**config.mk**
```make
export PLATFORM = asap7
export DESIGN_NAME = addsub_arbiter
export DESIGN_NICKNAME = d
export VERILOG_FILES = /design/src/rtl/addsub_arb_pkg.sv /design/src/rtl/rr_arbiter.sv /design/src/rtl/addsub_arbiter.sv
export SDC_FILE = /design/constraint.sdc
export NUM_CORES = 1
export LEC_CHECK = 0
export ABC_AREA = 0
export BUFFER_PORTS_ARGS = -buffer_cell BUFx2_ASAP7_75t_R
export CAP_MARGIN = 20
export CORE_ASPECT_RATIO = 0.6
export CORE_UTILIZATION = 52
export CORNER = TC
export CTS_BUF_LIST = BUFx16f_ASAP7_75t_R
export CTS_CLUSTER_SIZE = 16
export DETAILED_ROUTE_END_ITERATION = 8
export PLACE_DENSITY = 0.85
export SYNTH_ARGS = -nofsm -noshare
export SYNTH_HDL_FRONTEND = slang
export SYNTH_SLANG_ARGS = --single-unit
```
**constraint.sdc**
```tcl
# times in ps, capacitances in fF
create_clock -name clk -period 610 [get_ports clk]
set_input_delay 61 -clock clk [delete_from_list [all_inputs] [get_ports clk]]
set_output_delay 61 -clock clk [all_outputs]
set_load 3 [all_outputs]
```
**src/rtl/addsub_arb_pkg.sv**
```systemverilog
// Shared types and opcode constants for the add/sub arbiter and its clients.
package addsub_arb_pkg;

    typedef enum logic {EMPTY, FULL} rsp_state_t;

    localparam logic OP_ADD = 1'b1;
    localparam logic OP_SUB = 1'b0;

endpackage

```
**src/rtl/rr_arbiter.sv**
```systemverilog
// Combinational round-robin arbiter: first requester at or after ptr, with wrap-around.
module rr_arbiter #(
    parameter  int NREQ = 4,
    localparam int IDW  = $clog2(NREQ)
) (
    input  logic [NREQ-1:0] req,
    input  logic [IDW-1:0]  ptr,
    input  logic            en,
    output logic [NREQ-1:0] gnt,
    output logic [IDW-1:0]  idx
);

    always_comb begin : search
        int            c;
        logic [IDW-1:0] cand;
        logic          found;
        gnt   = '0;
        idx   = '0;
        c     = 0;
        cand  = '0;
        found = 1'b0;
        if (en) begin
            for (int i = 0; i < NREQ; i++) begin
                c    = (int'(ptr) + i) % NREQ;
                cand = c[IDW-1:0];
                if (!found && req[cand]) begin
                    found     = 1'b1;
                    gnt[cand] = 1'b1;
                    idx       = cand;
                end
            end
        end
    end

endmodule

```
**src/rtl/addsub_arbiter.sv**
```systemverilog
// One shared 8-bit add/sub datapath, round-robin arbitrated, with a single registered
// response entry that can drain and reload on the same edge.
module addsub_arbiter
    import addsub_arb_pkg::*;
#(
    parameter  int NREQ  = 4,
    parameter  int WIDTH = 8,
    localparam int IDW   = $clog2(NREQ)
) (
    input  logic                  clk,
    input  logic                  rst,
    input  logic [NREQ-1:0]       req_valid,
    output logic [NREQ-1:0]       req_ready,
    input  logic [NREQ*WIDTH-1:0] req_dataa,
    input  logic [NREQ*WIDTH-1:0] req_datab,
    input  logic [NREQ-1:0]       req_add_sub,
    output logic                  rsp_valid,
    input  logic                  rsp_ready,
    output logic [IDW-1:0]        rsp_id,
    output logic [WIDTH-1:0]      rsp_result,
    output logic                  busy
);

    rsp_state_t       state_q, state_d;
    logic [IDW-1:0]   ptr_q, ptr_d;
    logic [IDW-1:0]   id_q, id_d;
    logic [WIDTH-1:0] res_q, res_d;

    logic             can_issue;
    logic [NREQ-1:0]  gnt;
    logic [IDW-1:0]   gidx;
    logic             xfer;
    logic [WIDTH-1:0] opa, opb, alu;

    assign can_issue = (state_q == EMPTY) || rsp_ready;

    rr_arbiter #(
        .NREQ (NREQ)
    ) u_arb (
        .req (req_valid),
        .ptr (ptr_q),
        .en  (can_issue),
        .gnt (gnt),
        .idx (gidx)
    );

    // Grants are suppressed while reset is asserted so no requester sees a lost accept.
    assign req_ready = rst ? '0 : gnt;
    assign xfer      = |gnt;

    assign opa = req_dataa[gidx*WIDTH +: WIDTH];
    assign opb = req_datab[gidx*WIDTH +: WIDTH];

    always_comb begin
        alu = '0;
        case (req_add_sub[gidx])
            OP_ADD:  alu = opa + opb;
            OP_SUB:  alu = opa - opb;
            default: alu = '0;
        endcase
    end

    always_comb begin
        state_d = state_q;
        ptr_d   = ptr_q;
        id_d    = id_q;
        res_d   = res_q;
        if (xfer) begin
            state_d = FULL;
            id_d    = gidx;
            res_d   = alu;
            ptr_d   = (gidx == IDW'(NREQ - 1)) ? '0 : gidx + 1'b1;
        end else if (state_q == FULL && rsp_ready) begin
            state_d = EMPTY;
        end
    end

    always_ff @(posedge clk) begin
        if (rst) begin
            state_q <= EMPTY;
            ptr_q   <= '0;
            id_q    <= '0;
            res_q   <= '0;
        end else begin
            state_q <= state_d;
            ptr_q   <= ptr_d;
            id_q    <= id_d;
            res_q   <= res_d;
        end
    end

    assign rsp_valid  = (state_q == FULL);
    assign busy       = (state_q == FULL);
    assign rsp_id     = id_q;
    assign rsp_result = res_q;

endmodule

```
==> Word-level counts from Yosys, hierarchy flattened <==
Index checks and enable logic that the tools add are counted.
{ "totals": {"elab_cells": 83, "inputBits": 75, "register_bits": 13} }
{ "op_classes": {"order_cmp": 9, "mux": 42, "add_sub_neg": 6, "shift": 2, "n_bitwise": 5, "n_reduce_logical": 14, "n_eq_ne": 1} }
{ "op_table": {"columns": ["operator", "count"], "rows": [
  ["32-bit by 6-bit variable part select with 8-bit output", 2],
  ["4-bit 2-to-1 mux", 9],
  ["1-bit 2-to-1 mux", 17],
  ["8-bit one-hot mux with 2 select lines", 1],
  ["2-bit by 3-bit < comparator with 1-bit output, second input constant", 5],
  ["2-bit 2-to-1 mux", 6],
  ["4-bit bitwise OR", 3],
  ["1-bit binary-select mux with 2-bit select", 5],
  ["8-bit adder", 1],
  ["1-bit demux with 2-bit select", 4],
  ["2-bit by 1-bit greater-or-equal comparator with 1-bit output, second input constant", 4],
  ["1-bit logical AND", 8],
  ["8-bit subtractor", 1],
  ["2-bit by 1-bit adder with 2-bit output, second input constant", 2],
  ["2-bit adder, second input constant", 2],
  ["4-bit OR reduction", 1],
  ["1-bit logical NOT", 3],
  ["2-bit == test, second input constant", 1],
  ["1-bit NOT", 2],
  ["2-bit nonzero test", 1],
  ["1-bit logical OR", 1]
]} }

==> Longest topological paths before layout <==
Gate-level depths: netlist (run 1).
{ "logic_depth": {"word_depth": 20, "ltp_mapped": 19} }

==> By module <==
Synthesis (run 1) repeated with hierarchy kept, for this count alone.
{ "hier_totals": {"hier_cells": 288, "area_unflattened_um2": 33.257} }
{ "modules_own_cells": {"columns": ["module", "cells_per_inst", "area_each_um2", "instances"], "rows": [
  ["addsub_arbiter", 254, 29.860, 1],
  ["rr_arbiter", 34, 3.397, 1]
]} }

==> Worst setup path before layout (run 1) <==
Ideal clock, no wire load.
{ "synth_path": {"path_kind": "register to register", "startpoint": "register ptr_q[1]", "endpoint": "register res_q[7] (netlist: rsp_result[7])", "slack_ps": 51.0, "t_arrival_ps": 539.2, "required_ps": 590.1, "path_stages_with_launch": 20, "period_less_slack_ps": 559.0, "path_buffers": 4, "cell_sequence": "DFFHQNx1 > INVx2 > OA21x2 > OAI21x1 > BUFx3 > BUFx3 > BUFx2 > BUFx2 > AND2x2 > OR3x1 > OA21x2 > AND2x2 > FAx1 > FAx1 > INVx1 > AOI21x1 > OR2x2 > AO32x1 > NOR3x1 > OA31x2"} }
{ "synth_between": {"elab_chain_len": 20, "elab_cells_between_ends": 68} }
{ "synth_lines": {"columns": ["item", "line_no", "rtl"], "rows": [
  ["start, declared", "addsub_arbiter.sv:25", "logic [IDW-1:0] ptr_q, ptr_d;"],
  ["start signal, assigned", "addsub_arbiter.sv:86", "ptr_q <= ptr_d;"],
  ["parallel branches: the longest is 20 deep, another holds 2-bit by 1-bit adder with 2-bit output", null, null],
  ["end signal, assigned", "addsub_arbiter.sv:88", "res_q <= res_d;"],
  ["end, declared", "addsub_arbiter.sv:27", "logic [WIDTH-1:0] res_q, res_d;"]
]} }
Several ways; the timed one is not identified. The select of a mux whose other input is x is not followed.
A chain may end at the register's enable or synchronous reset.

==> Worst setup path in the final report (run 1) <==
Ends and elaborated chain as after synthesis.

==> qor.txt, run 1 <==
Cts repair resizes = 0
Worst reg2reg path depth = 16
Area delta synth->final = 24.9%
NetSw = 0.000190 W
Die H = 8.13 µm
CTS tree = done
FP Rows = 22
Grt M3 use = 0.150
Clk Latency, worst-skew pair = 36 ps
Power density of the placed cells = 11100 nW/µm²
CTS Buffer Depth = 2
Tmin final = 556 ps
Final nets = 462
Clock sinks = 13
Synth top area cells = AND2x2 17%, DFFHQNx1 12%, OR3x1 7.2%, OA21x2 6.6%, OA211x2 5.0%
Crit-path max FO = 14
CP Capture Type = flop
Fill cells = 328
Req. time, crit path = 632 ps
Die Area = 99.4 µm²
Residual DRC = 0
FF+latch count, synth = 13
Setup CP Type = flop to flop
# H-tree levels = 1
Switch share = 0.419
Vias per cell = 6.64
Setup Viol. Count Final = 0
Synthesized cell area = 32.6 µm²
Peak VDD IR = 6.13 mV
Port Buffer Count = 90
M3 wire length = 284 µm
Hold Crit Class = input pin to flop
TritonRoute pass-1 iters = 4
Io pins = 91
WHS Path Cells = 2
Most Crowded Layer GR = M2
Worst slew pin tran = 126 ps
Global-route wire length before repair = 1.17 mm
Synthesized area per cell = 0.109 µm²
Max Freq = 1800 MHz
Total grt overflow = 0
Clk network pwr share = 0.101
Final Cycle Share = 0.911
Total inserted antenna cells = 0
Die width = 12.2 µm
Post-CTS setup buffer count = 0
Initial core utilization = 0.541
Library cells used by synthesis = 39
Initial DRC count = 67
RSZ-0062 raised after global routing = no
Max Cap Viol = 0
PnR worst setup slack = 54.3 ps
Status = finished clean
Final Hold Viols = 0
Core ar. = 60.3 µm²
Antenna violation net count after detailed routing = 0
Slew headroom = 0.606
Root Driver = BUFx16f
Setup TNS = 0 ps
Routed Wire Length = 709 µm
M4 WL = 98 µm
Global routing M4 resource utilization = 0.0407
Fraction of layout instances using a drive strength above 1 = 0.609
Worst EP arrival = 578 ps
Clock skew = 1.52 ps
Startpoint Class = flop
Vias in the first global route = 2719
Post-DR wirelength/cell = 1.66 µm
Total GRT Usage = 0.0880
Pins over their slew limit = 0
Place WS = 39.2 ps
Total leakage power = 33.6 nW
Sequential Power Share = 0.106
Post-DP HPWL = 613 µm
Cell count after synthesis = 299
M2 wire length = 285 µm
CTS Hold Buffers Added = 0
Combinational share of power = 0.793
Register area share after synthesis = 0.116
Dominant cell type by area after synthesis = AND2x2
Largest net degree at the start of global routing = 18
Final Power = 0.000453 W
Number of buffers created by CTS = 3
Pint = 0.000263 W
Yosys Warn Count = 1
Vias = 2840
Clock transition at the registers of the reported paths = 9 ps
Syn_nets = 376
Post-layout util = 0.675
Global routing usage on M2 = 0.205
Final GP Congestion = 0.545
Top cell type's share of synthesized area = 0.174
-- cells in the mapped netlist --
master    number
AND2x2        65
AND2x4         4
AND3x1         8
AND4x1         2
AO211x2        1
AO21x1        15
AO221x1        4
AO22x1         3
AO22x2         1
AO32x1         1
AOI211x1       2
AOI21x1        5
AOI221x1       1
AOI22x1        1
BUFx2         12
BUFx3          3
BUFx6f         2
DFFHQNx1      13
FAx1           2
INVx1         25
INVx2          3
MAJx2          1
NAND2x1       13
NAND2x2        1
NAND3x1        2
NOR2x1         6
NOR3x1         7
OA211x2       14
OA21x2        21
OA31x2         5
OAI21x1        5
OAI22x1        2
OR2x2          6
OR3x1         27
OR3x2          2
OR4x1          1
XNOR2x1        4
XNOR2x2        6
XOR2x2         3
-- layout make-up --
type                            count  area (µm²)  area share
Clock buffer                        3       0.962      0.0236
Clock inverter                      1      0.0437     0.00107
Inverter                           28        1.27      0.0311
Multi-Input combinational cell    241        26.1       0.641
Sequential cell                    13        3.79      0.0931
Tap cell                           44        1.28      0.0315
Timing Repair Buffer               98        7.26       0.178
-- worst max-delay path: stages (launching register included) --
cell      delay [ps]
DFFHQNx1          67
INVx2             19
OA211x2           35
OA31x2            27
OA21x2            35
OR3x2             52
NAND2x2           25
AND2x2            25
XNOR2x2           37
FAx1              39
FAx1              34
INVx1             20
AOI21x1           14
OR2x2             26
AO32x1            36
NOR3x1            14
OA31x2            28
-- power groups by stage --
stage / Clock (W) / Combinational (W) / Sequential, W
after detailed placement: 0 / 0.000359 / 0.0000484
after global placement: 0 / 0.000355 / 0.0000484
after global routing: 0.0000469 / 0.000375 / 0.0000483
after floorplan: 0 / 0.000321 / 0.0000477
after CTS: 0.0000458 / 0.000360 / 0.0000479
final: 0.0000457 / 0.000359 / 0.0000478
-- layout by cell type (no fill, tap or decap), types with 4 or more instances in the layout --
| cell type | netlist | layout |
|---|---|---|
| AND2x2 | 65 | 65 |
| BUFx2 | 12 | 90 |
| XNOR2x1 | 4 | 4 |
| OR2x2 | 6 | 6 |
| NAND2x1 | 13 | 13 |
| OAI21x1 | 5 | 5 |
| AND3x1 | 8 | 8 |
| AOI21x1 | 5 | 5 |
| XNOR2x2 | 6 | 6 |
| AND2x4 | 4 | 4 |
| AO21x1 | 15 | 15 |
| DFFHQNx1 | 13 | 13 |
| NOR3x1 | 7 | 7 |
| AO221x1 | 4 | 4 |
| OA211x2 | 14 | 14 |
| OR3x1 | 27 | 27 |
| BUFx3 | 3 | 8 |
| NOR2x1 | 6 | 6 |
| OA21x2 | 21 | 21 |
| OA31x2 | 5 | 5 |
| INVx1 | 25 | 26 |
-- kinds of logic (layout without fill, tap and decap cells) --
kind of cell / after synthesis / after routing / share of synthesized area
flops: 13 / 13 / 0.116
compound gates: 81 / 81 / 0.301
fa+ha+maj: 3 / 3 / 0.0165
xor+xnor: 13 / 13 / 0.0657
simple gates: 144 / 144 / 0.418
buf+inv: 45 / 130 / 0.0827
-- registers in the layout, summed over array words and instances (netlist names) --
| name | flops |
|---|---|
| ptr_q | 2 |
| rsp_result | 8 |
| busy | 1 |
| rsp_id | 2 |
-- path summary, 6_finish.rpt --
path | start | end | slack (ps)
setup / recovery | ptr_q[1]$_SDFFE_PP0P_ | rsp_result[7]$_SDFFE_PP0P_ | 54
hold reg to reg | rsp_id[1]$_SDFFE_PP0P_ | rsp_id[1]$_SDFFE_PP0P_ | 71
setup reg to reg | ptr_q[1]$_SDFFE_PP0P_ | rsp_result[7]$_SDFFE_PP0P_ | 54
hold / removal | rst | busy$_SDFFE_PP0P_ | 53
-- metal layers --
metal,vias up,share of wire
M1,1186,-
M2,1422,0.40
M3,192,0.40
M4,40,0.14
M5,0,0.056
M6,0,0
M7,-,0
-- through the flow --
step	hold WS (ps)	area, µm²	std cells
after floorplan	67.9	32.6	299
after global placement	70.3	39.7	424
after detailed placement	70.3	39.7	424
after CTS	52.4	40.7	428
after global routing	53.6	40.7	428
final	52.6	40.7	428
No activity file was read; power rests on OpenSTA's default activity.
==> run 2, diff against run 1 <==
--- a/config.mk
+++ b/config.mk
@@ -8,13 +8,15 @@
 export ABC_AREA = 0
 export BUFFER_PORTS_ARGS = -buffer_cell BUFx2_ASAP7_75t_R
 export CAP_MARGIN = 20
+export CELL_PAD_IN_SITES_DETAIL_PLACEMENT = 1
+export CELL_PAD_IN_SITES_GLOBAL_PLACEMENT = 2
 export CORE_ASPECT_RATIO = 0.6
-export CORE_UTILIZATION = 52
+export CORE_UTILIZATION = 30
 export CORNER = TC
 export CTS_BUF_LIST = BUFx16f_ASAP7_75t_R
 export CTS_CLUSTER_SIZE = 16
 export DETAILED_ROUTE_END_ITERATION = 8
-export PLACE_DENSITY = 0.85
+export PLACE_DENSITY = 0.84
 export SYNTH_ARGS = -nofsm -noshare
 export SYNTH_HDL_FRONTEND = slang
 export SYNTH_SLANG_ARGS = --single-unit
==> run 2 against run 1 <==
  * Maximum frequency is 1.1% lower
  * Non-clock buffer count is 1 lower
  * Cell count is 3.0% higher
  * Design area is 0.79% higher
  * Critical endpoint unchanged
  * Routed wire length is 18% higher
  * Clock power hardly changed
  * Flip-flop and latch count stayed put
==> qor.txt, run 2 (synthesized netlist as in run 1, its figures left out) <==
Clk network pwr share = 0.100 (about the same)
Clock transition at the registers of the reported paths = 9 ps (about the same)
Initial DRC count = 45 (-33%)
Status = finished clean
Non-filler cells, final = 441 (+3.0%)
Final Cycle Share = 0.921 (+0.00986)
Final nets = 461 (-0.22%)
FP Rows = 29 (+32%)
NetSw = 0.000194 W (+2.4%)
Post-DP HPWL = 723 µm (+18%)
Req. time, crit path = 640 ps (+8 ps)
Clk Latency, worst-skew pair = 35 ps (about the same)
Antenna violation net count after detailed routing = 0 (unchanged)
Switch share = 0.426 (+0.00653)
Vias per cell = 6.51 (-1.8%)
Root Driver = BUFx16f
Total inserted antenna cells = 0 (unchanged)
Sequential Power Share = 0.105 (about the same)
Setup TNS = 0 ps (unchanged)
HP Start = rst
Final Hold Viols = 0 (unchanged)
Worst EP arrival = 592 ps (+14 ps)
Setup CP Type = flop to flop
Vias = 2873 (+1.2%)
CTS Hold Buffers Added = 0 (unchanged)
Clock sinks = 13 (unchanged)
Worst slew pin tran = 128 ps (+2.16 ps)
Port Buffer Count = 90 (unchanged)
Combinational share of power = 0.795 (+0.002)
Slew headroom = 0.599 (-0.00674)
CTS tree = done
Io pins = 91 (unchanged)
Final GP Congestion = 0.534 (-2.1%)
Largest net degree at the start of global routing = 18 (unchanged)
Hold Crit Class = input pin to flop
Core ar. = 105 µm² (+74%)
Number of buffers created by CTS = 3 (unchanged)
Tmin final = 562 ps (+6.01 ps)
Die H = 10.1 µm (+24%)
Commonest non-fill, non-tap cell in the layout = BUFx2
Area delta synth->final = 25.9%
Most frequent cells in the layout = 90 x BUFx2, 65 x AND2x2, 27 x OR3x1, 26 x INVx1, 21 x OA21x2
Pint = 0.000262 W (-0.34%)
Total leakage power = 33.5 nW (-0.40%)
Die Area = 156 µm² (+57%)
Cts repair resizes = 0 (unchanged)
Global-route wire length before repair = 1.34 mm (+15%)
RSZ-0062 raised after global routing = no
Residual DRC = 0 (unchanged)
Clock skew = 1.05 ps (-0.473 ps)
Max Cap Viol = 0 (unchanged)
Reg2Reg Setup Slack = 48 ps (-6 ps)
Setup Viol. Count Final = 0 (unchanged)
Placed Cells = 437 (+3.1%)
Total grt overflow = 0 (unchanged)
# H-tree levels = 1 (unchanged)
Vias in the first global route = 2883 (+6.0%)
Crit-path max FO = 14 (unchanged)
Peak VDD IR = 3.03 mV (-51%)
Startpoint Class = flop
Post-DR wirelength/cell = 1.90 µm (+15%)
Die width = 15.5 µm (+26%)
Reg-to-reg startpoint = ptr_q[1]$_SDFFE_PP0P_
Power density of the placed cells = 11100 nW/µm² (about the same)
Initial core utilization = 0.311 (-0.230)
CTS Buffer Depth = 2 (unchanged)
Routed Wire Length = 838 µm (+18%)
CP Capture Type = flop
Post-CTS setup buffer count = 0 (unchanged)
TritonRoute pass-1 iters = 2 (-2)
Pins over their slew limit = 0 (unchanged)
Max reg flops = 8 (unchanged)
CP Launch Point = ptr_q[1]$_SDFFE_PP0P_
Fraction of layout instances using a drive strength above 1 = 0.608 (-0.00102)
Max Freq = 1780 MHz (-1.1%)
Total GRT Usage = 0.0651 (-0.0228)
==> run 2: worst paths after layout <==
check                                     to  depth (start not counted)
hold / removal             busy$_SDFFE_PP0P_                          2
setup reg to reg  rsp_result[7]$_SDFFE_PP0P_                         16
setup / recovery  rsp_result[7]$_SDFFE_PP0P_                         16
hold reg to reg       rsp_id[1]$_SDFFE_PP0P_                          2
==> run 2: area by class of cell <==
class | count | area [µm²]
Tap cell | 58 | 1.69
Sequential cell | 13 | 3.79
Timing Repair Buffer | 97 | 7.17
Multi-Input combinational cell | 241 | 26.1
Inverter | 28 | 1.27
Fill cell | 697 | 63.8
Clock buffer | 3 | 0.962
Clock inverter | 1 | 0.0437
==> run 2: power by group through the flow <==
stage | sequential (W) | combinational (W) | clock, W
2_1_floorplan | 0.0000477 | 0.000321 | 0
3_3_place_gp | 0.0000485 | 0.000359 | 0
3_5_place_dp | 0.0000485 | 0.000364 | 0
4_1_cts | 0.0000479 | 0.000365 | 0.0000458
5_1_grt | 0.0000484 | 0.000380 | 0.0000465
6_report | 0.0000479 | 0.000363 | 0.0000456
==> run 2: worst max-delay path, cell delays in order (launching register included) <==
cell	delay [ps]
DFFHQNx1	68
INVx2	20
OA211x2	36
OA31x2	28
OA21x2	36
OR3x2	52
NAND2x2	25
AND2x2	25
XNOR2x2	37
FAx1	39
FAx1	34
INVx1	19
AOI21x1	15
OR2x2	27
AO32x1	38
OA21x2	27
OA31x2	24
==> run 2: routing by layer <==
layer  wire length (µm)  vias up  global-route usage
M1                    -     1183                   -
M2                  387     1498               0.162
M3                  321      151               0.109
M4                   84       41              0.0294
M5                   44        0              0.0184
M6                    0        0                   0
M7                    0        -                   0
==> run 2: metrics by stage <==
stage                     instance area [µm²]  setup slack, ps  total power, W   util  hold slack (ps)
after floorplan                          32.6             51.0        0.000369      -             67.9
after global placement                   40.0             45.0        0.000407  0.382             71.2
after detailed placement                 40.0             32.5        0.000412  0.382             71.7
after CTS                                41.0             47.6        0.000458  0.391             52.9
after global routing                     41.0             28.1        0.000475  0.391             54.7
final                                    41.0             48.3        0.000456  0.391             52.7
==> run 3, diff against run 2 <==
==> constraint.sdc (replaced) <==
# times in ps, capacitances in fF
create_clock -name clk -period 610 [get_ports clk]
set_input_delay 30.5 -clock clk [delete_from_list [all_inputs] [get_ports clk]]
set_output_delay 30.5 -clock clk [all_outputs]
set_load 3 [all_outputs]
==> run 3 against run 2 <==
  * Sequential power hardly changed
  * Routed wire length decreased by 0.60%
  * Critical endpoint unchanged
  * Largest power group unchanged
  * Design area is 0.21% lower
==> qor.txt, run 3 (synthesized netlist as in run 1, its figures left out) <==
Status = finished clean
Setup TNS = 0 ps (unchanged)
Clk network pwr share = 0.100 (about the same)
Commonest non-fill, non-tap cell in the layout = BUFx2
Total inserted antenna cells = 0 (unchanged)
Initial core utilization = 0.311 (unchanged)
Worst EP arrival = 580 ps (-12 ps)
Total GRT Usage = 0.0651 (-0.0000699)
Most frequent cells in the layout = 90 x BUFx2, 65 x AND2x2, 27 x OR3x1, 26 x INVx1, 21 x OA21x2
Io pins = 91 (unchanged)
Tmin final = 558 ps (-4.10 ps)
Post-DR wirelength/cell = 1.89 µm (-0.37%)
Vias in the first global route = 2920 (+1.3%)
Die H = 10.1 µm (unchanged)
Port Buffer Count = 90 (unchanged)
Clock sinks = 13 (unchanged)
Global-route wire length before repair = 1.34 mm (about the same)
Largest net degree at the start of global routing = 23 (+5)
CP Capture Type = flop
Fraction of layout instances using a drive strength above 1 = 0.607 (-0.00103)
Total grt overflow = 0 (unchanged)
Power density of the placed cells = 11100 nW/µm² (-0.31%)
Fill cells = 733 (+5.2%)
Core ar. = 105 µm² (unchanged)
Setup Viol. Count Final = 0 (unchanged)
Area delta synth->final = 25.6%
Area of the multi-input gates = 26.1 µm² (unchanged)
Vias per cell = 6.43 (-1.3%)
Critical Path End = rsp_result[7]$_SDFFE_PP0P_
Reg2Reg Setup Slack = 52 ps (+4 ps)
PnR worst setup slack = 52.4 ps (+4.10 ps)
Clk Latency, worst-skew pair = 35 ps (about the same)
NetSw = 0.000192 W (-0.95%)
Residual DRC = 0 (unchanged)
Final GP Congestion = 0.541 (+1.4%)
Slew headroom = 0.606 (+0.00682)
Switch share = 0.424 (-0.00183)
FF/Latch Area = 3.79 µm² (unchanged)
Die Area = 156 µm² (unchanged)
CP Launch Point = ptr_q[1]$_SDFFE_PP0P_
Initial DRC count = 45 (unchanged)
Worst reg2reg path depth = 15 (-1)
Final Hold Viols = 0 (unchanged)
Pint = 0.000261 W (-0.21%)
Die width = 15.5 µm (unchanged)
Antenna violation net count after detailed routing = 0 (unchanged)
Combinational share of power = 0.794 (about the same)
Req. time, crit path = 632 ps (-8 ps)
Startpoint Class = flop
Routed Wire Length = 833 µm (-0.60%)
Post-layout util = 0.391 (-0.000834)
Post-DP Area = 39.9 µm² (-0.22%)
RSZ-0062 raised after global routing = no
TritonRoute pass-1 iters = 3 (+1)
Sequential Power Share = 0.106 (about the same)
CTS Hold Buffers Added = 0 (unchanged)
FP Rows = 29 (unchanged)
Vias = 2829 (-1.5%)
Clock transition at the registers of the reported paths = 9 ps (about the same)
Clock skew = 1.06 ps (+0.0106 ps)
Max Freq = 1790 MHz (+0.74%)
Root Driver = BUFx16f
Pins over their slew limit = 0 (unchanged)
Setup CP Type = flop to flop
Crit-path max FO = 22 (+8)
Cts repair resizes = 0 (unchanged)
Hold Crit Class = input pin to flop
CTS tree = done
Final nets = 460 (-0.22%)
Worst slew pin tran = 126 ps (-2.18 ps)
Peak VDD IR = 3.01 mV (-0.93%)
Total leakage power = 33.3 nW (-0.34%)
Post-DP HPWL = 716 µm (-1.0%)
Post-CTS setup buffer count = 0 (unchanged)
CTS Buffer Depth = 2 (unchanged)
Design Area, Final = 41.0 µm² (-0.21%)
Reg2reg end = rsp_result[7]$_SDFFE_PP0P_
Number of buffers created by CTS = 3 (unchanged)
Max reg flops = 8 (unchanged)
Place WS = 44.4 ps (+11.9 ps)
# H-tree levels = 1 (unchanged)
Reg-to-reg startpoint = ptr_q[1]$_SDFFE_PP0P_
Max Cap Viol = 0 (unchanged)
Final Cycle Share = 0.914 (-0.00672)
-- run 3: through the flow --
step	power [W]	hold WS (ps)	std cells
after global routing	0.000474	24.5	440
after floorplan	0.000369	51.0	299
after CTS	0.000457	22.2	440
final	0.000454	24.0	440
after global placement	0.000407	60.0	436
after detailed placement	0.000411	59.8	436
-- run 3: worst min-delay path by stage --
| stage | slack [ps] | from | endpoint | depth (start not counted) |
|---|---|---|---|---|
| after global routing | 24 | rst | ptr_q[1]$_SDFFE_PP0P_ | 2 |
| final | 24 | rst | busy$_SDFFE_PP0P_ | 2 |
| after floorplan | 51 | rsp_ready | busy$_SDFFE_PP0P_ | 2 |
| after global placement | 60 | rst | busy$_SDFFE_PP0P_ | 2 |
| after detailed placement | 60 | rst | busy$_SDFFE_PP0P_ | 2 |
| after CTS | 22 | rst | busy$_SDFFE_PP0P_ | 2 |
-- run 3: critical path, stage by stage (launching register included) --
cell	delay, ps
DFFHQNx1	67
OA211x2	43
OA21x2	54
AND2x4	35
OR3x2	43
NAND2x2	25
AND2x2	25
XNOR2x2	37
FAx1	38
FAx1	34
INVx1	19
AOI21x1	14
OR2x2	26
AO32x1	37
NOR3x1	14
OA31x2	28
-- run 3: metal layers --
metal / wire length, µm / GRT usage / share of wire / vias to the layer above
M1: - / - / - / 1182
M2: 390 / 0.161 / 0.47 / 1462
M3: 326 / 0.111 / 0.39 / 146
M4: 79 / 0.0304 / 0.095 / 39
M5: 37 / 0.0146 / 0.044 / 0
M6: 0 / 0 / 0 / 0
M7: 0 / 0 / 0 / -
-- run 3: power groups by stage --
| stage | logic [W] | clock network [W] | registers, W |
|---|---|---|---|
| floorplan | 0.000321 | 0 | 0.0000477 |
| global placement | 0.000359 | 0 | 0.0000484 |
| detailed placement | 0.000362 | 0 | 0.0000485 |
| CTS | 0.000363 | 0.0000459 | 0.0000481 |
| global route | 0.000379 | 0.0000466 | 0.0000485 |
| finish | 0.000360 | 0.0000455 | 0.0000480 |
-- run 3: cell type report --
type,instances,area share
multi-input combinational,241,0.638
timing repair buffer,96,0.173
sequential,13,0.0926
tap,58,0.0413
inverter,28,0.0310
clock buffer,3,0.0235
clock inverter,1,0.00107
